Note: the PDK is modified. The flow below ran on ASAP7 with modified .lib files, in which the cells' delays, pin capacitances and power were randomly rescaled. The results are therefore not those of the original ASAP7. The other PDK files (.lef, .gds, wire RC) are unchanged.

$ cat src/rtl/serial_subtractor.sv
// Bit-serial N-bit subtractor: diff = a - b - bin, LSB first, one full-subtractor cell.
// Latency: accept edge + WIDTH processing edges; done pulses the cycle after edge WIDTH.
// Backpressure: none; start is only sampled in IDLE, ignored while busy (not queued).
//
// Ports:
//   clk, rst_n        rising-edge clock, asynchronous active-low reset
//   start, a, b, bin  request and operands, captured on the accepting edge
//   busy, done        busy in RUN/DONE; done is a one-cycle result-valid pulse
//   diff, bout, ovf   result, unsigned borrow-out, signed overflow (held until next result)
module serial_subtractor #(
    parameter int WIDTH = 8
) (
    input  logic             clk,
    input  logic             rst_n,
    input  logic             start,
    input  logic [WIDTH-1:0] a,
    input  logic [WIDTH-1:0] b,
    input  logic             bin,
    output logic             busy,
    output logic             done,
    output logic [WIDTH-1:0] diff,
    output logic             bout,
    output logic             ovf
);

    localparam int CW = $clog2(WIDTH + 1);

    localparam logic [1:0] S_IDLE = 2'd0;
    localparam logic [1:0] S_RUN  = 2'd1;
    localparam logic [1:0] S_DONE = 2'd2;

    logic [1:0]       r_state;
    logic [WIDTH-1:0] r_a_sh;
    logic [WIDTH-1:0] r_b_sh;
    logic [WIDTH-1:0] r_res;
    logic             r_borrow;
    logic             r_a_msb;
    logic             r_b_msb;
    logic [CW-1:0]    r_cnt;
    logic             r_busy;
    logic             r_done;
    logic [WIDTH-1:0] r_diff;
    logic             r_bout;
    logic             r_ovf;

    logic             w_x;
    logic             w_y;
    logic             w_z;
    logic             w_d;
    logic             w_bnext;
    logic             w_last;
    logic [WIDTH-1:0] w_res_next;

    // Full-subtractor cell on the current LSBs and the registered borrow.
    assign w_x     = r_a_sh[0];
    assign w_y     = r_b_sh[0];
    assign w_z     = r_borrow;
    assign w_d     = w_x ^ w_y ^ w_z;
    assign w_bnext = (~w_x & w_y) | (~w_x & w_z) | (w_y & w_z);
    assign w_last  = (r_cnt == CW'(WIDTH - 1));

    // Result fills from the MSB end, so after WIDTH shifts bit 0 is the first
    // computed bit. Written this way so WIDTH=1 needs no zero-width slice.
    always_comb begin
        w_res_next            = r_res >> 1;
        w_res_next[WIDTH-1]   = w_d;
    end

    always_ff @(posedge clk or negedge rst_n) begin
        if (!rst_n) begin
            r_state  <= S_IDLE;
            r_a_sh   <= '0;
            r_b_sh   <= '0;
            r_res    <= '0;
            r_borrow <= 1'b0;
            r_a_msb  <= 1'b0;
            r_b_msb  <= 1'b0;
            r_cnt    <= '0;
            r_busy   <= 1'b0;
            r_done   <= 1'b0;
            r_diff   <= '0;
            r_bout   <= 1'b0;
            r_ovf    <= 1'b0;
        end else begin
            case (r_state)
                S_IDLE: begin
                    r_done <= 1'b0;
                    if (start) begin
                        r_a_sh   <= a;
                        r_b_sh   <= b;
                        r_borrow <= bin;
                        r_a_msb  <= a[WIDTH-1];
                        r_b_msb  <= b[WIDTH-1];
                        r_cnt    <= '0;
                        r_res    <= '0;
                        r_busy   <= 1'b1;
                        r_state  <= S_RUN;
                    end
                end
                S_RUN: begin
                    r_res    <= w_res_next;
                    r_a_sh   <= r_a_sh >> 1;
                    r_b_sh   <= r_b_sh >> 1;
                    r_borrow <= w_bnext;
                    r_cnt    <= r_cnt + CW'(1);
                    if (w_last) begin
                        // Visible outputs update only here, all at once.
                        r_diff  <= w_res_next;
                        r_bout  <= w_bnext;
                        // w_d is the final diff MSB.
                        r_ovf   <= (r_a_msb ^ r_b_msb) & (w_d ^ r_a_msb);
                        r_done  <= 1'b1;
                        r_state <= S_DONE;
                    end
                end
                S_DONE: begin
                    r_done  <= 1'b0;
                    r_busy  <= 1'b0;
                    r_state <= S_IDLE;
                end
                default: begin
                    r_done  <= 1'b0;
                    r_busy  <= 1'b0;
                    r_state <= S_IDLE;
                end
            endcase
        end
    end

    assign busy = r_busy;
    assign done = r_done;
    assign diff = r_diff;
    assign bout = r_bout;
    assign ovf  = r_ovf;

endmodule
$ cat config.mk
export PLATFORM = asap7
export DESIGN_NAME = serial_subtractor
export DESIGN_NICKNAME = d
export VERILOG_FILES = /design/src/rtl/serial_subtractor.sv
export SDC_FILE = /design/constraint.sdc
export NUM_CORES = 1
export LEC_CHECK = 0
export BC_NLDM_LIB_FILES = /design/modified/asap7sc7p5t_AO_RVT_FF_nldm_211120.lib /design/modified/asap7sc7p5t_INVBUF_RVT_FF_nldm_220122.lib /design/modified/asap7sc7p5t_OA_RVT_FF_nldm_211120.lib /design/modified/asap7sc7p5t_SIMPLE_RVT_FF_nldm_211120.lib /design/modified/asap7sc7p5t_SEQ_RVT_FF_nldm_220123.lib
export CAP_MARGIN = 0
export CORE_MARGIN = 3
export CORE_UTILIZATION = 55
export CORNER = BC
export DETAILED_ROUTE_END_ITERATION = 10
export DONT_BUFFER_PORTS = 1
export PLACE_DENSITY = 0.85
export RECOVER_POWER = 100
export SLEW_MARGIN = 25
export SYNTH_ARGS = -nofsm -noshare
export SYNTH_HDL_FRONTEND = slang
export SYNTH_SLANG_ARGS = --single-unit
export TNS_END_PERCENT = 30
$ cat constraint.sdc
# times in ps, capacitances in fF
create_clock -name clk -period 200 [get_ports clk]
set_input_delay 10 -clock clk [delete_from_list [all_inputs] [get_ports clk]]
set_output_delay 10 -clock clk [all_outputs]
set_load 5 [all_outputs]
$ cat asap7_excerpts/config.mk
# From asap7/config.mk (excerpt)
# A value set with ?= is a default, which the design's own settings replace.
export DONT_USE_CELLS          = *x1p*_ASAP7* *xp*_ASAP7*
export DONT_USE_CELLS          += SDF* ICG*
export IO_PLACER_H             ?= M4
export IO_PLACER_V             ?= M5
export MIN_ROUTING_LAYER       ?= M2
export MIN_CLK_ROUTING_LAYER   ?= M4
export MAX_ROUTING_LAYER       ?= M7
$ cat asap7_excerpts/tech.lef
# From asap7/lef/asap7_tech_1x_201209.lef (excerpt)
LAYER M2
  TYPE ROUTING ;
  DIRECTION HORIZONTAL ;
  WIDTH 0.018 ;
  PITCH 0.045 0.036 ;
END M2
LAYER M3
  TYPE ROUTING ;
  DIRECTION VERTICAL ;
  PITCH 0.036 ;
  WIDTH 0.018 ;
END M3
LAYER M4
  TYPE ROUTING ;
  DIRECTION HORIZONTAL ;
  PITCH 0.048 ;
  WIDTH 0.024 ;
END M4
LAYER M5
  TYPE ROUTING ;
  DIRECTION VERTICAL ;
  PITCH 0.048 ;
  WIDTH 0.024 ;
END M5
LAYER M6
  TYPE ROUTING ;
  DIRECTION HORIZONTAL ;
  PITCH 0.064 ;
  WIDTH 0.032 ;
END M6
LAYER M7
  TYPE ROUTING ;
  DIRECTION VERTICAL ;
  PITCH 0.064 ;
  WIDTH 0.032 ;
  TYPE ROUTING ;
  DIRECTION VERTICAL ;
END M7
# From asap7/lef/asap7sc7p5t_28_R_1x_220121a.lef (excerpt)
SITE asap7sc7p5t
  CLASS CORE ;
  SIZE 0.054 BY 0.270 ;
END asap7sc7p5t
$ cat asap7_excerpts/setRC.tcl
# From asap7/setRC.tcl (excerpt)
# Resistance in kohm and capacitance in fF, per um of wire. Final timing uses extracted values instead.
set_layer_rc -layer M2 -resistance 4.62311E-02 -capacitance 1.84542E-01
set_layer_rc -layer M3 -resistance 3.63251E-02 -capacitance 1.53955E-01
set_layer_rc -layer M4 -resistance 2.03083E-02 -capacitance 1.89434E-01
set_layer_rc -layer M5 -resistance 1.93005E-02 -capacitance 1.71593E-01
set_layer_rc -layer M6 -resistance 1.18619E-02 -capacitance 1.76146E-01
set_layer_rc -layer M7 -resistance 1.25311E-02 -capacitance 1.47030E-01
set_wire_rc -signal -resistance 3.23151E-02 -capacitance 1.73323E-01
set_wire_rc -clock -resistance 5.13971E-02 -capacitance 1.44549E-01
$ cat asap7_excerpts/modified/cells.lib
/* modified .lib (not the original values) */
/* An excerpt, not the whole library; the values are the modified ones that the flow read. Cells:
   for some kinds of gate, the type with the most instances after synthesis (run 1). It also covers
   part of the worst setup path after layout (run 1). Some of that path's arcs have their delay
   table, with only the index points near the path's slews and loads. Of an arc's conditions, only
   those that set its delay on the path are kept. Further tables are examples, with their first few
   index points only. Units and nominal conditions, the same in each file, are given once.
   Everything else is left out. */
/* /design/modified/asap7sc7p5t_AO_RVT_FF_nldm_211120.lib (modified) */
library (asap7sc7p5t_AO_RVT_FF_nldm_211120) {
  delay_model : table_lookup;
  capacitive_load_unit (1,ff);
  leakage_power_unit : "1pW";
  time_unit : "1ps";
  voltage_unit : "1V";
  nom_voltage : 0.77;
  lu_table_template (delay_template_7x7_x1) {
    variable_1 : input_net_transition;
    variable_2 : total_output_net_capacitance;
  }
  power_lut_template (power_template_7x7_x1) {
    variable_1 : input_transition_time;
    variable_2 : total_output_net_capacitance;
  }
  cell (AOI21x1_ASAP7_75t_R) {
    area : 0.11664;
    leakage_power () {
      value : 140.579;
    }
    pin (Y) {
      direction : output;
      function : "(!A1 * !B) + (!A2 * !B)";
      timing () {
        related_pin : "B";
        timing_sense : negative_unate;
        timing_type : combinational;
        when : "(A1 * !A2)";
        cell_rise (delay_template_7x7_x1) {
          index_1 ("10, 20");
          index_2 ("0.72, 1.44, 2.88");
          values ( \
            "5.60765, 6.79681, 9.11332", \
            "7.09547, 8.58991, 11.0867" \
          );
        }
      }
      internal_power () {
        related_pin : "B";
        when : "(!A1 * !A2)";
        rise_power (power_template_7x7_x1) {
          index_1 ("5, 10, 20");
          index_2 ("0.36, 0.72");
          values ( \
            "0.269584, 0.273553", \
            "0.265047, 0.267249", \
            "0.268571, 0.269358" \
          );
        }
      }
    }
    pin (A1) {
      direction : input;
      capacitance : 1.33897;
      rise_capacitance : 1.32114;
      fall_capacitance : 1.33897;
    }
    pin (A2) {
      direction : input;
      capacitance : 1.17695;
      rise_capacitance : 1.17595;
      fall_capacitance : 1.17695;
    }
    pin (B) {
      direction : input;
      capacitance : 1.34095;
      rise_capacitance : 1.34095;
      fall_capacitance : 1.33826;
    }
  }
}
/* /design/modified/asap7sc7p5t_INVBUF_RVT_FF_nldm_220122.lib (modified) */
library (asap7sc7p5t_INVBUF_RVT_FF_nldm_211120) {
  lu_table_template (delay_template_7x7_x1) {
    variable_1 : input_net_transition;
    variable_2 : total_output_net_capacitance;
  }
  cell (BUFx2_ASAP7_75t_R) {
    area : 0.0729;
    leakage_power () {
      value : 135.687;
    }
    pin (Y) {
      direction : output;
      function : "A";
    }
    pin (A) {
      direction : input;
      capacitance : 0.582812;
      rise_capacitance : 0.582812;
      fall_capacitance : 0.582473;
    }
  }
  cell (BUFx3_ASAP7_75t_R) {
    area : 0.08748;
    pin (Y) {
      direction : output;
      function : "A";
      timing () {
        related_pin : "A";
        timing_sense : positive_unate;
        timing_type : combinational;
        cell_rise (delay_template_7x7_x1) {
          index_1 ("20, 40");
          index_2 ("11.52, 23.04");
          values ( \
            "15.3951, 21.5675", \
            "17.6501, 23.7952" \
          );
        }
      }
    }
    pin (A) {
      direction : input;
      capacitance : 0.700448;
      rise_capacitance : 0.7003;
      fall_capacitance : 0.700448;
    }
  }
  cell (INVx1_ASAP7_75t_R) {
    area : 0.04374;
    leakage_power () {
      value : 40.4441;
    }
    pin (Y) {
      direction : output;
      function : "!A";
    }
    pin (A) {
      direction : input;
      capacitance : 0.69739;
      rise_capacitance : 0.697352;
      fall_capacitance : 0.69739;
    }
  }
  cell (INVx8_ASAP7_75t_R) {
    area : 0.1458;
    pin (Y) {
      direction : output;
      function : "!A";
      timing () {
        related_pin : "A";
        timing_sense : negative_unate;
        timing_type : combinational;
        cell_fall (delay_template_7x7_x1) {
          index_1 ("10, 20");
          index_2 ("5.76, 11.52");
          values ( \
            "5.28206, 7.18047", \
            "6.57247, 9.03804" \
          );
        }
      }
    }
    pin (A) {
      direction : input;
      capacitance : 5.22382;
      rise_capacitance : 5.22382;
      fall_capacitance : 5.22037;
    }
  }
}
/* /design/modified/asap7sc7p5t_OA_RVT_FF_nldm_211120.lib (modified) */
library (asap7sc7p5t_OA_RVT_FF_nldm_211120) {
  lu_table_template (delay_template_7x7_x1) {
    variable_1 : input_net_transition;
    variable_2 : total_output_net_capacitance;
  }
  power_lut_template (power_template_7x7_x1) {
    variable_1 : input_transition_time;
    variable_2 : total_output_net_capacitance;
  }
  cell (OA211x2_ASAP7_75t_R) {
    area : 0.11664;
    leakage_power () {
      value : 177.989;
    }
    pin (Y) {
      direction : output;
      function : "(A1 * B * C) + (A2 * B * C)";
      timing () {
        related_pin : "C";
        timing_sense : positive_unate;
        timing_type : combinational;
        when : "(A1 * A2 * B)";
        cell_fall (delay_template_7x7_x1) {
          index_1 ("20, 40, 80");
          index_2 ("1.44, 2.88");
          values ( \
            "34.1879, 37.3151", \
            "41.7792, 44.9085", \
            "54.6823, 58.0119" \
          );
        }
      }
      internal_power () {
        related_pin : "C";
        when : "(!A1 * A2 * B)";
        rise_power (power_template_7x7_x1) {
          index_1 ("5, 10");
          index_2 ("1.44, 2.88");
          values ( \
            "0.164472, 0.168772", \
            "0.162947, 0.167101" \
          );
        }
      }
    }
    pin (A1) {
      direction : input;
      capacitance : 0.763044;
      rise_capacitance : 0.756661;
      fall_capacitance : 0.763044;
    }
    pin (A2) {
      direction : input;
      capacitance : 0.804291;
      rise_capacitance : 0.803794;
      fall_capacitance : 0.804291;
    }
    pin (B) {
      direction : input;
      capacitance : 0.616194;
      rise_capacitance : 0.616194;
      fall_capacitance : 0.60671;
    }
    pin (C) {
      direction : input;
      capacitance : 0.630638;
      rise_capacitance : 0.630638;
      fall_capacitance : 0.61919;
    }
  }
}
/* /design/modified/asap7sc7p5t_SIMPLE_RVT_FF_nldm_211120.lib (modified) */
library (asap7sc7p5t_SIMPLE_RVT_FF_nldm_250407) {
  lu_table_template (delay_template_7x7) {
    variable_1 : input_net_transition;
    variable_2 : total_output_net_capacitance;
  }
  cell (AND3x1_ASAP7_75t_R) {
    area : 0.08748;
    cell_leakage_power : 83.1822;
    leakage_power () {
      value : 83.1822;
    }
    pin (Y) {
      direction : output;
      function : "(A * B * C)";
      timing () {
        related_pin : "A";
        timing_sense : positive_unate;
        timing_type : combinational;
        cell_rise (delay_template_7x7) {
          index_1 ("5, 10");
          index_2 ("0.72, 1.44");
          values ( \
            "16.6758, 19.386", \
            "18.0052, 20.7004" \
          );
        }
      }
    }
    pin (A) {
      direction : input;
      capacitance : 0.895051;
      rise_capacitance : 0.893818;
      fall_capacitance : 0.895051;
    }
    pin (B) {
      direction : input;
      capacitance : 0.839052;
      rise_capacitance : 0.839052;
      fall_capacitance : 0.823748;
    }
    pin (C) {
      direction : input;
      capacitance : 0.884221;
      rise_capacitance : 0.884221;
      fall_capacitance : 0.867865;
    }
  }
  cell (FAx1_ASAP7_75t_R) {
    area : 0.20412;
    cell_leakage_power : 141.067;
    leakage_power () {
      value : 141.067;
    }
    pin (CON) {
      direction : output;
      function : "(!A * !B) + (!A * !CI) + (!B * !CI)";
      timing () {
        related_pin : "A";
        timing_sense : negative_unate;
        timing_type : combinational;
        cell_rise (delay_template_7x7) {
          index_1 ("5, 10");
          index_2 ("0.72, 1.44, 2.88");
          values ( \
            "13.4843, 17.113, 24.2906", \
            "14.7844, 18.4253, 25.6242" \
          );
        }
      }
    }
    pin (SN) {
      direction : output;
      function : "(A * B * !CI) + (A * !B * CI) + (!A * B * CI) + (!A * !B * !CI)";
    }
    pin (A) {
      direction : input;
      capacitance : 2.06371;
      rise_capacitance : 2.06371;
      fall_capacitance : 2.06181;
    }
    pin (B) {
      direction : input;
      capacitance : 2.2644;
      rise_capacitance : 2.2611;
      fall_capacitance : 2.2644;
    }
    pin (CI) {
      direction : input;
      capacitance : 1.6678;
      rise_capacitance : 1.66553;
      fall_capacitance : 1.6678;
    }
  }
  cell (NAND2x1_ASAP7_75t_R) {
    area : 0.08748;
    cell_leakage_power : 70.8321;
    leakage_power () {
      value : 70.8321;
    }
    pin (Y) {
      direction : output;
      function : "(!A) + (!B)";
      timing () {
        related_pin : "A";
        timing_sense : negative_unate;
        timing_type : combinational;
        cell_rise (delay_template_7x7) {
          index_1 ("5, 10, 20");
          index_2 ("0.72, 1.44, 2.88");
          values ( \
            "7.44474, 9.36691, 13.1033", \
            "9.01822, 10.9519, 14.7137", \
            "11.8025, 14.1033, 18.0134" \
          );
        }
      }
    }
    pin (A) {
      direction : input;
      capacitance : 1.1653;
      rise_capacitance : 1.1653;
      fall_capacitance : 1.12893;
    }
    pin (B) {
      direction : input;
      capacitance : 1.16699;
      rise_capacitance : 1.16526;
      fall_capacitance : 1.16699;
    }
  }
  cell (NOR3x1_ASAP7_75t_R) {
    area : 0.16038;
    cell_leakage_power : 46.5472;
    leakage_power () {
      value : 46.5472;
    }
    pin (Y) {
      direction : output;
      function : "(!A * !B * !C)";
      timing () {
        related_pin : "A";
        timing_sense : negative_unate;
        timing_type : combinational;
        cell_rise (delay_template_7x7) {
          index_1 ("5, 10, 20");
          index_2 ("0.72, 1.44");
          values ( \
            "5.69772, 7.45075", \
            "6.85491, 8.63144", \
            "8.31692, 10.6555" \
          );
        }
      }
    }
    pin (A) {
      direction : input;
      capacitance : 1.5644;
      rise_capacitance : 1.5644;
      fall_capacitance : 1.55927;
    }
    pin (B) {
      direction : input;
      capacitance : 1.52217;
      rise_capacitance : 1.46847;
      fall_capacitance : 1.52217;
    }
    pin (C) {
      direction : input;
      capacitance : 1.47935;
      rise_capacitance : 1.4198;
      fall_capacitance : 1.47935;
    }
  }
  cell (OR3x1_ASAP7_75t_R) {
    area : 0.08748;
    cell_leakage_power : 115.763;
    leakage_power () {
      value : 115.763;
    }
    pin (Y) {
      direction : output;
      function : "(A) + (B) + (C)";
      timing () {
        related_pin : "A";
        timing_sense : positive_unate;
        timing_type : combinational;
        cell_rise (delay_template_7x7) {
          index_1 ("5, 10, 20");
          index_2 ("0.72, 1.44, 2.88");
          values ( \
            "6.98987, 8.44627, 11.1761", \
            "7.97454, 9.43278, 12.1678", \
            "9.31952, 10.7988, 13.5712" \
          );
        }
      }
    }
    pin (A) {
      direction : input;
      capacitance : 0.738675;
      rise_capacitance : 0.738675;
      fall_capacitance : 0.737288;
    }
    pin (B) {
      direction : input;
      capacitance : 0.692901;
      rise_capacitance : 0.67965;
      fall_capacitance : 0.692901;
    }
    pin (C) {
      direction : input;
      capacitance : 0.730283;
      rise_capacitance : 0.715474;
      fall_capacitance : 0.730283;
    }
  }
  cell (TIEHIx1_ASAP7_75t_R) {
    area : 0.04374;
    cell_leakage_power : 1.61726;
    leakage_power () {
      value : 1.61726;
    }
    pin (H) {
      direction : output;
      function : "1";
    }
  }
}
/* /design/modified/asap7sc7p5t_SEQ_RVT_FF_nldm_220123.lib (modified) */
library (asap7sc7p5t_SEQ_RVT_FF_nldm_220123) {
  lu_table_template (delay_template_7x7) {
    variable_1 : input_net_transition;
    variable_2 : total_output_net_capacitance;
  }
  power_lut_template (passive_power_template_7x1) {
    variable_1 : input_transition_time;
  }
  cell (DFFASRHQNx1_ASAP7_75t_R) {
    area : 0.37908;
    leakage_power () {
      value : 209.738;
    }
    pin (QN) {
      direction : output;
      function : "IQN";
      timing () {
        related_pin : "CLK";
        timing_sense : non_unate;
        timing_type : rising_edge;
        cell_rise (delay_template_7x7) {
          index_1 ("10, 20");
          index_2 ("0.72, 1.44, 2.88, 5.76");
          values ( \
            "41.5357, 45.3611, 51.6601, 62.1102", \
            "44.4601, 48.2859, 54.5844, 65.0377" \
          );
        }
      }
    }
    pin (CLK) {
      direction : input;
      capacitance : 0.593719;
      rise_capacitance : 0.593719;
      fall_capacitance : 0.59349;
      internal_power () {
        when : "(!D * !RESETN * !SETN * !QN)";
        rise_power (passive_power_template_7x1) {
          index_1 ("5, 10, 20");
          values ( \
            "0.2676, 0.263728, 0.259978" \
          );
        }
      }
    }
    pin (D) {
      direction : input;
      capacitance : 0.735646;
      rise_capacitance : 0.735646;
      fall_capacitance : 0.732203;
    }
    pin (RESETN) {
      direction : input;
      capacitance : 0.947433;
      rise_capacitance : 0.947433;
      fall_capacitance : 0.944358;
    }
    pin (SETN) {
      direction : input;
      capacitance : 1.37406;
      rise_capacitance : 1.37129;
      fall_capacitance : 1.37406;
    }
    ff (IQN,IQNN) {
      clear : "!SETN";
      clocked_on : "CLK";
      next_state : "!D";
      preset : "!RESETN";
    }
  }
}
The following results are with the modified .lib, not the original.
# ---- Cells and area after synthesis (run 1), for the excerpt's cell types
# cell n total_area_um2
set synth_cells_by_type {}
lappend synth_cells_by_type {DFFASRHQNx1 44 16.680}
lappend synth_cells_by_type {INVx1 36 1.575}
lappend synth_cells_by_type {AOI21x1 16 1.866}
lappend synth_cells_by_type {OR3x1 16 1.400}
lappend synth_cells_by_type {OA211x2 15 1.750}
lappend synth_cells_by_type {NAND2x1 10 0.875}
lappend synth_cells_by_type {BUFx2 5 0.364}
lappend synth_cells_by_type {AND3x1 3 0.262}
lappend synth_cells_by_type {BUFx3 2 0.175}
lappend synth_cells_by_type {FAx1 1 0.204}
lappend synth_cells_by_type {NOR3x1 1 0.160}
lappend synth_cells_by_type {INVx8 1 0.146}
lappend synth_cells_by_type {TIEHIx1 1 0.044}
lappend synth_cells_by_type {{types not in the excerpt (15)} 44 5.220}
lappend synth_cells_by_type {{all cells} 195 30.720}

# ---- Cell delays on the worst setup path of the routed design (run 1)
# Extracted parasitics: loads include the wires, and delays are computed at the effective capacitance, not at the whole load.
dict set report layout_launch {
  path_type {register to register}
  launch_clk_at_ps 24.7
}
# cell pins edge_in_out input_wire_delay_ps in_slew_ps fanout load_cap_fF cell_delay_ps t_out_ps
set layout_path_arcs {}
lappend layout_path_arcs {DFFASRHQNx1 {CLK -> QN} {rise -> rise} 0.0 19.3 2 1.55 48.6 73.2}
lappend layout_path_arcs {BUFx3 {A -> Y} {rise -> rise} 0.1 20.5 11 13.68 16.0 89.4}
lappend layout_path_arcs {INVx8 {A -> Y} {rise -> fall} 1.0 19.6 8 8.18 7.3 97.7}
lappend layout_path_arcs {OA21x2 {A1 -> Y} {fall -> fall} 0.2 9.6 18 15.38 37.9 135.8}
lappend layout_path_arcs {OA211x2 {C -> Y} {fall -> fall} 2.1 48.3 1 1.49 44.5 182.5}
lappend layout_path_arcs {AOI21x1 {B -> Y} {fall -> rise} 0.1 12.6 1 0.84 6.2 188.8}
lappend layout_path_arcs {BUFx2 {A -> Y} {rise -> rise} 0.1 8.1 1 0.87 7.7 196.6}
dict set report layout_path_end {
  arrival_ps 196.6
  required_time_ps 212.1
  path_slack_ps 15.4
}

The following results are with the modified .lib, not the original.
==> results of run 1 <==
-- area by class of cell --
type | count | area, µm²
clock buffer | 6 | 0.6853
clock inverter | 2 | 0.1604
fill | 258 | 14.38
inverter | 37 | 1.720
multi-input combinational | 103 | 10.99
sequential | 44 | 16.68
tap | 52 | 1.516
tie | 44 | 1.925
timing repair buffer | 52 | 3.878
-- worst max-delay path by stage --
stage,depth (start not counted),end,from,slack [ps]
finish,6,r_b_sh[4]$_DFFE_PN0P_,r_state[0]$_DFFE_PN0P_,15
global route,6,r_b_sh[3]$_DFFE_PN0P_,r_state[0]$_DFFE_PN0P_,9
global placement,5,r_a_sh[5]$_DFFE_PN0P_,r_state[0]$_DFFE_PN0P_,28
floorplan,5,ovf$_DFFE_PN0P_,r_b_sh[0]$_DFFE_PN0P_,17
detailed placement,5,r_a_sh[1]$_DFFE_PN0P_,r_state[0]$_DFFE_PN0P_,26
CTS,6,r_b_sh[1]$_DFFE_PN0P_,r_state[0]$_DFFE_PN0P_,16
-- layout by cell type (no fill, tap or decap), types with 7 or more instances in the layout --
master                   count
BUFx2_ASAP7_75t_R           51
DFFASRHQNx1_ASAP7_75t_R     44
TIEHIx1_ASAP7_75t_R         44
INVx1_ASAP7_75t_R           36
OR3x1_ASAP7_75t_R           16
AOI21x1_ASAP7_75t_R         16
OA211x2_ASAP7_75t_R         15
OA21x2_ASAP7_75t_R          12
NAND2x1_ASAP7_75t_R         11
OAI21x1_ASAP7_75t_R          7
-- worst reg2reg max path, stage by stage (launching register included) --
cell and delay [ps]:
DFFASRHQNx1_ASAP7_75t_R 49, BUFx3_ASAP7_75t_R 16, INVx8_ASAP7_75t_R 8, OA21x2_ASAP7_75t_R 38, OA211x2_ASAP7_75t_R 47, AOI21x1_ASAP7_75t_R 6, BUFx2_ASAP7_75t_R 8
-- cell usage after synthesis --
master and instances:
FAx1_ASAP7_75t_R 1, OR4x1_ASAP7_75t_R 2, NOR2x1_ASAP7_75t_R 1, DFFASRHQNx1_ASAP7_75t_R 44
AOI21x1_ASAP7_75t_R 16, AND3x2_ASAP7_75t_R 1, AO21x1_ASAP7_75t_R 5, NOR3x1_ASAP7_75t_R 1
AO221x1_ASAP7_75t_R 1, OA211x2_ASAP7_75t_R 15, AND2x2_ASAP7_75t_R 2, OAI21x1_ASAP7_75t_R 7
BUFx6f_ASAP7_75t_R 1, INVx8_ASAP7_75t_R 1, OA21x2_ASAP7_75t_R 12, NAND2x1_ASAP7_75t_R 10
BUFx2_ASAP7_75t_R 5, NAND2x2_ASAP7_75t_R 1, BUFx12f_ASAP7_75t_R 2, OR3x1_ASAP7_75t_R 16
BUFx3_ASAP7_75t_R 2, INVx1_ASAP7_75t_R 36, AO32x1_ASAP7_75t_R 1, AND3x1_ASAP7_75t_R 3
OR2x2_ASAP7_75t_R 1, OAI22x1_ASAP7_75t_R 6, TIEHIx1_ASAP7_75t_R 1, AO22x1_ASAP7_75t_R 1
-- where the power goes --
part | leakage [µW] | total (µW) | internal (µW) | switching, µW
clock | 0.000990 | 200 | 72.6 | 127
combinational | 0.0152 | 870 | 354 | 516
sequential | 0.00553 | 574 | 439 | 135
total | 0.0218 | 1640 | 865 | 778
-- registers in the layout, indices dropped and copies added, names as in the netlist --
name / cells
r_borrow: 1
r_state: 2
r_b_sh: 8
r_a_msb: 1
bout: 1
done: 1
busy: 1
r_cnt: 4
r_b_msb: 1
ovf: 1
diff: 8
r_res: 7
r_a_sh: 8
-- metrics by stage --
| step | setup WS, ps | hold slack (ps) | power (µW) | instances | utilization |
|---|---|---|---|---|---|
| after floorplan | 16.95 | -8.256 | 1280 | 238 | - |
| after global placement | 28.15 | -4.695 | 1338 | 291 | 0.6522 |
| after detailed placement | 26.12 | -4.698 | 1354 | 291 | 0.6522 |
| after CTS | 15.97 | 1.755 | 1651 | 340 | 0.7260 |
| after global routing | 8.641 | 0.3616 | 1707 | 340 | 0.7232 |
| final | 15.42 | 0.8373 | 1644 | 340 | 0.7232 |
-- timing repair --
| action | 4_1_cts | 5_1_grt |
|---|---|---|
| endpoints found under the hold margin | 65 | 0 |
| hold buffers | 41 | 0 |
| setup buffers | 0 | 0 |
-- layer usage --
layer  up-vias  track usage  routed length (µm)
M7           -            0                   0
M6           0            0                   0
M2        1141      0.08758                 196
M4          32      0.02229                  86
M3         150      0.07402                 273
M5           0      0.02241                  49
M1         789            -                   -
-- cell families after synthesis --
family / Yosys count
DFF: 44
adders and majority gates: 1
buffers and inverters: 47
AOI/OAI and AO/OA: 64
other: 1
and+or+nand+nor: 38
==> impl_summary.txt, run 1 <==
----------------------------------------------------
[Place]
  Detail Placement HPWL ... 433.4 µm
  DP Area ... about 34 µm²
  Global placement routability congestion ... around 0.53
  Port Buffer Count ... 0

[Synthesis]
  Distinct cell type count of the synthesized netlist ... 28
  Synthesized area per cell ... roughly 0.16 µm²
  Post-synthesis share of cell area spent on and, or, nand and nor gates ... 0.1139
  Yosys warning count ... 1
  Arithmetic-cell share of the synthesized area counting full adders, half adders and majority gates ... 0.006645
  Netlist area before placement ... a little over 30 µm²
  Cell count after synthesis ... 195
  Sequential cell area fraction in the yosys report ... 0.5430
  Top cells by area, synth ... DFFASRHQNx1_ASAP7_75t_R (54%), AOI21x1_ASAP7_75t_R (6.1%), OA211x2_ASAP7_75t_R (5.7%)
  Fraction of synthesized cell area in xor and xnor cells ... 0
  Area leader, netlist ... DFFASRHQNx1_ASAP7_75t_R
  #FFs+latches synth ... 44
  Largest family of logic cells by synthesized area ... compound AO/OA/AOI/OAI gates
  Compound-gate portion of the synthesized area ... 0.2397
  Post-synth top area share ... 0.5430

[Global route]
  Maximum number of pins on one net before global-route repair ... 26
  Total global routing track utilization ... 0.04176
  Vias in the first global route ... a little under 2,000
  Wire length of the first global-routing pass ... 976 µm
  Aggregate global routing overflow ... 0

[Setup path]
  Reg-to-reg critical path endpoint ... r_b_sh[4]$_DFFE_PN0P_
  Category of cells accounting for the largest share of critical-path delay ... compound AO/OA/AOI/OAI gates
  Worst path required time ... 212 ps
  Critical register-to-register path startpoint ... r_state[0]$_DFFE_PN0P_
  Critical Path AT ... around 200 ps
  Cell chain of the critical path ... BUFx3 -> INVx8 -> OA21x2 -> OA211x2 -> AOI21x1 -> BUFx2
  Number of buffer and inverter instances along the worst setup path ... 3
  Worst Setup Path Type ... reg -> reg
  R2R cell count ... 6
  Maximum net fanout on the critical path ... 18
  Cell at the slowest stage of the critical path ... DFFASRHQNx1_ASAP7_75t_R
  Startpoint kind of the worst setup timing path ... flip-flop
  Register-to-register setup slack ... 15 ps
  Slowest Stage Delay on Critical Path ... about 50 ps
  Kind of capture point of the worst setup path ... flip-flop

[Clock tree]
  Deepest level of the CTS H-tree ... 2
  Clock insertion delay at the later pin of the skew report ... 26 ps
  Number of gates given a new drive strength after cts ... 0
  Buffer type at the clock tree root ... BUFx2_ASAP7_75t_R
  Maximum buffer depth of the clock tree ... 2
  CTS tree ... built
  Clock-pin slew reported for the worst setup and hold paths after clock tree synthesis ... 21 ps
  Count of clock tree sinks ... 44
  Total clock buffers created by CTS ... 5

[Timing]
  Period utilization ... 0.9229
  Max Transition Viols Final ... 0
  Hold Violations, Final ... 0
  Final critical-path required period ... 184.6 ps
  Slew at the pin with the worst max-slew slack ... 94.45 ps
  Setup tns final ... 0 ps
  Setup skew after layout ... 2.997 ps
  Maximum achievable frequency ... 5418 MHz
  Number of failing setup endpoints in the final timing report ... 0
  RSZ-0062 raised after global routing ... no
  Max transition margin ... 0.7049

[Power and ir drop]
  Standby leakage power ... about 0.022 µW
  Power Dens Cells ... between 40,000 and 50,000 nW/µm²
  Worst ir drop on vdd ... 10.12 mV

[Final layout]
  P&R area growth vs syn ... 22.26%
  Count of inserted antenna diode cells ... 0
  Share of post-route cells with drive strength above 1 ... 0.3160
  NumNets Final ... 308
  Cell area after layout ... around 38 µm²

[Floorplanning]
  Area of the core region ... 51.93 µm²
  Number of placement rows ... 26
  Initial core utilization ... 0.5915
  Horizontal die dimension ... 13.47 µm
  Number of top-level pins ... 32
  Vert. Die Dim ... 13.47 µm
  Floorplan die area ... approximately 180 µm²

[Routing]
  TritonRoute pass-1 iters ... 4
  Residual DRC count ... 0
  Initial DRC Count ... around 130
  Mean routed wirelength per cell ... 1.782 µm
  Final routed wirelength across all metal layers ... 606 µm
  Antenna violation net count after detailed routing ... 0
  Detailed-route vias per instance ... 6.212
  Via count ... 2,112

[Hold path]
  Kind of path behind the tightest hold check ... in -> async

[Outcome]
  Run status ... completed

[Run]
  Number of max-capacitance violations reported ... 0

----------------------------------------------------
Note: power is estimated with default switching activity, not from simulation.
==> run 2: changes to the inputs <==
- RECOVER_POWER: 100 -> unset
The following results are with the modified .lib, not the original.
==> run 2 against run 1 <==
  * Clock power barely moved
  * Sequential cell count did not move
  * Total power grew 0.46%
  * Critical path type unchanged
==> impl_summary.txt, run 2 (synthesis results as in run 1) <==
----------------------------------------------------
[Outcome]
  Run status ... completed (unchanged)

[Floorplanning]
  Floorplan die area ... 181.5 µm² (unchanged)
  Vert. Die Dim ... 13.47 µm (unchanged)
  Initial core utilization ... 0.5915 (unchanged)
  Number of top-level pins ... 32 (unchanged)
  Horizontal die dimension ... 13.47 µm (unchanged)
  Number of placement rows ... 26 (unchanged)
  Area of the core region ... 51.93 µm² (unchanged)

[Clock tree]
  Total clock buffers created by CTS ... 5 (unchanged)
  CTS tree ... built (unchanged)
  Clock insertion delay at the later pin of the skew report ... 26 ps (about the same)
  Deepest level of the CTS H-tree ... 2 (unchanged)
  Maximum buffer depth of the clock tree ... 2 (unchanged)
  Clock-pin slew reported for the worst setup and hold paths after clock tree synthesis ... 21 ps (about the same)
  Count of buffers added by post-CTS timing repair for setup ... 0 (unchanged)
  Count of clock tree sinks ... 44 (unchanged)
  Buffer type at the clock tree root ... BUFx2_ASAP7_75t_R (unchanged)

[Timing]
  RSZ-0062 raised after global routing ... no (unchanged)
  Hold Violations, Final ... 0 (unchanged)
  Number of failing setup endpoints in the final timing report ... 0 (unchanged)
  Max Transition Viols Final ... 0 (unchanged)
  Setup skew after layout ... 3.114 ps (was 2.997 ps)
  Maximum achievable frequency ... 5386 MHz (was 5418 MHz)
  Slew at the pin with the worst max-slew slack ... 58.42 ps (was 94.45 ps)
  Period utilization ... 0.9284 (was 0.9229)
  Max transition margin ... 0.8174 (was 0.7049)
  Setup tns final ... 0 ps (unchanged)
  Final critical-path required period ... 185.7 ps (was 184.6 ps)

[Setup path]
  Cell at the slowest stage of the critical path ... DFFASRHQNx1_ASAP7_75t_R (unchanged)
  Kind of capture point of the worst setup path ... flip-flop (unchanged)
  Slowest Stage Delay on Critical Path ... 49 ps (about the same)
  Cell chain of the critical path ... BUFx3 -> INVx8 -> OA21x2 -> OA211x2 -> AOI21x1 -> BUFx2 (unchanged)
  Category of cells accounting for the largest share of critical-path delay ... compound AO/OA/AOI/OAI gates (unchanged)
  Startpoint kind of the worst setup timing path ... flip-flop (unchanged)
  Worst path required time ... 212 ps (about the same)
  Maximum net fanout on the critical path ... 18 (unchanged)
  Critical Path AT ... 198 ps (was 197 ps)
  Worst Setup Path Type ... reg -> reg (unchanged)
  Number of buffer and inverter instances along the worst setup path ... 3 (unchanged)

[Final layout]
  P&R area growth vs syn ... 22.73% (was 22.26%)
  Most common cell after layout, fill and taps aside ... BUFx2_ASAP7_75t_R (unchanged)
  Cell area after layout ... 37.70 µm² (was 37.56 µm²)
  Share of post-route cells with drive strength above 1 ... 0.3229 (was 0.3160)
  Most used cells in the layout excluding fill and tap cells ... BUFx2_ASAP7_75t_R (46), DFFASRHQNx1_ASAP7_75t_R (44), TIEHIx1_ASAP7_75t_R (44) (was BUFx2_ASAP7_75t_R (51), DFFASRHQNx1_ASAP7_75t_R (44), TIEHIx1_ASAP7_75t_R (44))
  Count of inserted antenna diode cells ... 0 (unchanged)
  NumNets Final ... 308 (unchanged)

[Routing]
  Detailed-route vias per instance ... 6.138 (was 6.212)
  Initial DRC Count ... 121 (was 126)
  Final routed wirelength across all metal layers ... 610 µm (was 606 µm)
  Mean routed wirelength per cell ... 1.794 µm (was 1.782 µm)
  TritonRoute pass-1 iters ... 3 (was 4)
  Residual DRC count ... 0 (unchanged)
  Via count ... 2,087 (was 2,112)
  Antenna violation net count after detailed routing ... 0 (unchanged)

[Place]
  DP Area ... 33.87 µm² (unchanged)
  Global placement routability congestion ... 0.5309 (unchanged)
  Detail Placement HPWL ... 433.4 µm (unchanged)
  Port Buffer Count ... 0 (unchanged)

[Global route]
  Total global routing track utilization ... 0.04176 (unchanged)
  Aggregate global routing overflow ... 0 (unchanged)
  Maximum number of pins on one net before global-route repair ... 26 (unchanged)
  Vias in the first global route ... 1,971 (unchanged)
  Wire length of the first global-routing pass ... 976 µm (unchanged)

[Power and ir drop]
  Standby leakage power ... 0.02213 µW (was 0.02176 µW)
  Worst ir drop on vdd ... 10.24 mV (was 10.12 mV)
  Power Dens Cells ... 43,790 nW/µm² (was 43,760 nW/µm²)

[Hold path]
  Kind of path behind the tightest hold check ... in -> async (unchanged)

[Run]
  Number of max-capacitance violations reported ... 0 (unchanged)

----------------------------------------------------
-- run 2: cell count changes in the layout (fill, tap and decap cells not counted) --
cell and change:
BUFx2_ASAP7_75t_R -5, NAND2x2_ASAP7_75t_R +1, AND3x1_ASAP7_75t_R -1, AND3x2_ASAP7_75t_R +1, NAND2x1_ASAP7_75t_R -1, BUFx3_ASAP7_75t_R +5
-- run 2: metal layers --
layer	vias up	routed length (µm)	track usage
M7	-	0	0
M6	0	0	0
M5	0	48	0.02241
M4	32	90	0.02229
M3	153	274	0.07402
M2	1113	197	0.08758
M1	789	-	-
-- run 2: final timing paths --
check,startpoint,to,slack [ps],cells past startpoint
worst max register to register,r_state[0]$_DFFE_PN0P_,r_b_sh[4]$_DFFE_PN0P_,14,6
worst min register to register,done$_DFFE_PN0P_,done$_DFFE_PN0P_,39,1
max in group asynchronous,rst_n,r_a_sh[6]$_DFFE_PN0P_,156,5
worst max-delay path,r_state[0]$_DFFE_PN0P_,r_b_sh[4]$_DFFE_PN0P_,14,6
worst min-delay path,rst_n,diff[7]$_DFFE_PN0P_,1,4
min in group clk,a[2],r_a_sh[2]$_DFFE_PN0P_,4,4
-- run 2: where the power goes --
group	leakage (µW)	switching, µW	internal [µW]
logic	0.0156	519	358
registers	0.00553	135	439
clock network	0.000990	128	72.6
total	0.0221	782	870
-- run 2: stage by stage --
stage          setup WS, ps    util  std cells  power, µW  hold slack [ps]
6_report              14.32  0.7260        340       1651            1.420
5_1_grt               7.812  0.7260        340       1713           0.3616
3_3_place_gp          28.15  0.6522        291       1338           -4.695
4_1_cts               15.97  0.7260        340       1651            1.755
2_1_floorplan         16.95       -        238       1280           -8.256
3_5_place_dp          26.12  0.6522        291       1354           -4.698
-- run 2: final cells by class --
type / count / area [µm²]
inverter: 37 / 1.720
clock inverter: 2 / 0.1604
sequential: 44 / 16.68
clock buffer: 6 / 0.6853
tap: 52 / 1.516
timing repair buffer: 52 / 3.951
fill: 253 / 14.23
tie: 44 / 1.925
multi-input combinational: 103 / 11.07
-- run 2: repair_timing --
action | in CTS | in global routing
resized for setup | 0 | 0
endpoints found under the hold margin | 65 | 0
endpoints found under the setup margin | 0 | 0
hold buffers | 41 | 0
-- run 2: tightest hold or removal path: stages --
cell and delay, ps:
BUFx2_ASAP7_75t_R 6, BUFx2_ASAP7_75t_R 6, BUFx2_ASAP7_75t_R 6, BUFx2_ASAP7_75t_R 21
==> run 3: changes to the inputs <==
- CELL_PAD_IN_SITES_DETAIL_PLACEMENT: unset -> 1
- CELL_PAD_IN_SITES_GLOBAL_PLACEMENT: unset -> 1
- CORE_UTILIZATION: 55 -> 51
- PLACE_DENSITY: 0.85 -> 0.93
The following results are with the modified .lib, not the original.
==> run 3 against run 2 <==
  * Cell count shrank 2.4%
  * Total power is 1.4% higher
  * Cell area is 0.54% lower
  * First-iteration DRC count is 46% lower
  * Routed wire length increased by 27%
  * Register-to-register slack lost 5 ps
==> impl_summary.txt, run 3 (synthesis results as in run 1) <==
----------------------------------------------------
[Outcome]
  Run status ... completed (unchanged)

[Timing]
  Setup skew after layout ... 4.882 ps (was 3.114 ps)
  Hold Violations, Final ... 0 (unchanged)
  Max transition margin ... 0.7704 (was 0.8174)
  Max Transition Viols Final ... 0 (unchanged)
  Maximum achievable frequency ... 5258 MHz (was 5386 MHz)
  RSZ-0062 raised after global routing ... no (unchanged)
  Setup tns final ... 0 ps (unchanged)
  Slew at the pin with the worst max-slew slack ... 73.46 ps (was 58.42 ps)
  Period utilization ... 0.9509 (was 0.9284)
  Number of failing setup endpoints in the final timing report ... 0 (unchanged)
  Final critical-path required period ... 190.2 ps (was 185.7 ps)

[Setup path]
  Setup crit start ... r_cnt[1]$_DFFE_PN0P_ (was r_state[0]$_DFFE_PN0P_)
  R2R cell count ... 6 (unchanged)
  Startpoint kind of the worst setup timing path ... flip-flop (unchanged)
  Critical register-to-register path startpoint ... r_cnt[1]$_DFFE_PN0P_ (was r_state[0]$_DFFE_PN0P_)
  Maximum net fanout on the critical path ... 18 (unchanged)
  Worst path required time ... 212 ps (about the same)
  Worst Setup Path Type ... reg -> reg (unchanged)
  Register-to-register setup slack ... 10 ps (was 14 ps)
  Kind of capture point of the worst setup path ... flip-flop (unchanged)
  Reg-to-reg critical path endpoint ... diff[7]$_DFFE_PN0P_ (was r_b_sh[4]$_DFFE_PN0P_)
  CP endpoint ... diff[7]$_DFFE_PN0P_ (was r_b_sh[4]$_DFFE_PN0P_)
  Critical Path AT ... 202 ps (was 198 ps)

[Final layout]
  Most used cells in the layout excluding fill and tap cells ... DFFASRHQNx1_ASAP7_75t_R (44), TIEHIx1_ASAP7_75t_R (44), BUFx2_ASAP7_75t_R (37) (was BUFx2_ASAP7_75t_R (46), DFFASRHQNx1_ASAP7_75t_R (44), TIEHIx1_ASAP7_75t_R (44))
  Share of post-route cells with drive strength above 1 ... 0.2986 (was 0.3229)
  P&R area growth vs syn ... 22.07% (was 22.73%)
  NumNets Final ... 298 (was 308)
  Final core utilization ... 0.6661 (was 0.7260)
  Count of inserted antenna diode cells ... 0 (unchanged)

[Routing]
  Initial DRC Count ... 65 (was 121)
  Via count ... 2,215 (was 2,087)
  Detailed-route vias per instance ... 6.672 (was 6.138)
  Mean routed wirelength per cell ... 2.340 µm (was 1.794 µm)
  Final routed wirelength across all metal layers ... 777 µm (was 610 µm)
  Residual DRC count ... 0 (unchanged)
  TritonRoute pass-1 iters ... 4 (was 3)
  Antenna violation net count after detailed routing ... 0 (unchanged)

[Clock tree]
  Deepest level of the CTS H-tree ... 2 (unchanged)
  Clock insertion delay at the later pin of the skew report ... 27 ps (was 26 ps)
  Buffer type at the clock tree root ... BUFx2_ASAP7_75t_R (unchanged)
  Count of clock tree sinks ... 44 (unchanged)
  Total clock buffers created by CTS ... 5 (unchanged)
  CTS tree ... built (unchanged)
  Number of gates given a new drive strength after cts ... 0 (unchanged)
  Clock-pin slew reported for the worst setup and hold paths after clock tree synthesis ... 24 ps (was 21 ps)
  Maximum buffer depth of the clock tree ... 2 (unchanged)

[Global route]
  Vias in the first global route ... 2,125 (was 1,971)
  Aggregate global routing overflow ... 0 (unchanged)
  Maximum number of pins on one net before global-route repair ... 28 (was 26)
  Total global routing track utilization ... 0.04933 (was 0.04176)
  Wire length of the first global-routing pass ... 1.191 mm (was 976 µm)

[Power and ir drop]
  Total Power Consumption ... 1675 µW (was 1651 µW)
  Sw Ratio ... 0.4721 (was 0.4734)
  Share of total power in sequential cells ... 0.347 (about the same)
  Comb pwr share ... 0.486 (was 0.532)
  Part of the total power dissipated in the clock network ... 0.166 (was 0.121)
  Power Dens Cells ... 44,660 nW/µm² (was 43,790 nW/µm²)
  Worst ir drop on vdd ... 8.368 mV (was 10.24 mV)
  Standby leakage power ... 0.02239 µW (was 0.02213 µW)
  Internal Power ... 884.0 µW (was 869.6 µW)
  Switching component of the power ... 790.7 µW (was 781.6 µW)

[Floorplanning]
  Number of top-level pins ... 32 (unchanged)
  Vert. Die Dim ... 13.76 µm (was 13.47 µm)
  Initial core utilization ... 0.5457 (was 0.5915)
  Horizontal die dimension ... 13.76 µm (was 13.47 µm)
  Floorplan die area ... 189.4 µm² (was 181.5 µm²)
  Number of placement rows ... 27 (was 26)
  Area of the core region ... 56.29 µm² (was 51.93 µm²)

[Place]
  Detail Placement HPWL ... 499.3 µm (was 433.4 µm)
  Port Buffer Count ... 0 (unchanged)
  Global placement routability congestion ... 0.5267 (was 0.5309)

[Hold path]
  Kind of path behind the tightest hold check ... in -> reg (was in -> async)

[Run]
  Number of max-capacitance violations reported ... 0 (unchanged)

----------------------------------------------------
-- run 3: cell count changes in the layout (fill, tap and decap cells not counted), sizes merged --
cell	before	now
BUF	58	50
INV	39	37
-- run 3: area by class of cell --
type / count / area, µm²
Clock buffer: 8 / 1.327
Inverter: 37 / 1.720
Tap cell: 54 / 1.575
Tie cell: 44 / 1.925
Fill cell: 415 / 18.79
Timing Repair Buffer: 42 / 3.208
Sequential cell: 44 / 16.68
Multi-Input combinational cell: 103 / 11.07
-- run 3: worst max-delay path, cell delays in order, from the launching register on --
cell and delay, ps:
DFFASRHQNx1_ASAP7_75t_R 63, OR3x1_ASAP7_75t_R 23, OR4x1_ASAP7_75t_R 24, INVx1_ASAP7_75t_R 14, BUFx3_ASAP7_75t_R 17, AND2x2_ASAP7_75t_R 21
AO21x1_ASAP7_75t_R 8
-- run 3: routing by layer --
layer	part of all wire	wire length, µm	GRT usage
M6	0	0	0
M5	0.048	37	0.01936
M7	0	0	0
M2	0.30	232	0.08858
M3	0.52	406	0.1060
M4	0.13	100	0.02542
-- run 3: repair_timing --
item | 4_1_cts | 5_1_grt
endpoints found under the setup margin | 0 | 1
hold buffers | 32 | 0
hold endpoints to repair | 65 | 0
setup buffers | 0 | 1
-- run 3: how the worst min path moves through the flow --
stage / from / endpoint / slack [ps] / depth (start not counted)
2_1_floorplan: rst_n / bout$_DFFE_PN0P_ / -8 / 0
3_3_place_gp: rst_n / diff[5]$_DFFE_PN0P_ / 0.3 / 0
3_5_place_dp: rst_n / busy$_DFFE_PN0P_ / -4 / 0
4_1_cts: a[2] / r_a_sh[2]$_DFFE_PN0P_ / 2 / 4
5_1_grt: b[5] / r_b_sh[5]$_DFFE_PN0P_ / 0.9 / 4
6_report: b[5] / r_b_sh[5]$_DFFE_PN0P_ / 1 / 4
-- run 3: per-stage QoR --
step | cells | hold slack, ps | cell area [µm²] | setup WS (ps)
finish | 332 | 0.9712 | 37.50 | 9.813
global route | 332 | 0.8715 | 37.50 | 8.013
floorplan | 238 | -8.256 | 32.60 | 16.95
global placement | 291 | 0.3053 | 33.75 | 11.78
detailed placement | 291 | -4.338 | 33.75 | 7.987
CTS | 331 | 2.296 | 37.41 | 4.881
-- run 3: power by group through the flow --
stage | logic, µW | clock network, µW | registers [µW]
6_report | 814 | 278 | 582
5_1_grt | 848 | 288 | 590
4_1_cts | 796 | 278 | 580
3_5_place_dp | 758 | 0 | 586
3_3_place_gp | 745 | 0 | 578
2_1_floorplan | 706 | 0 | 574
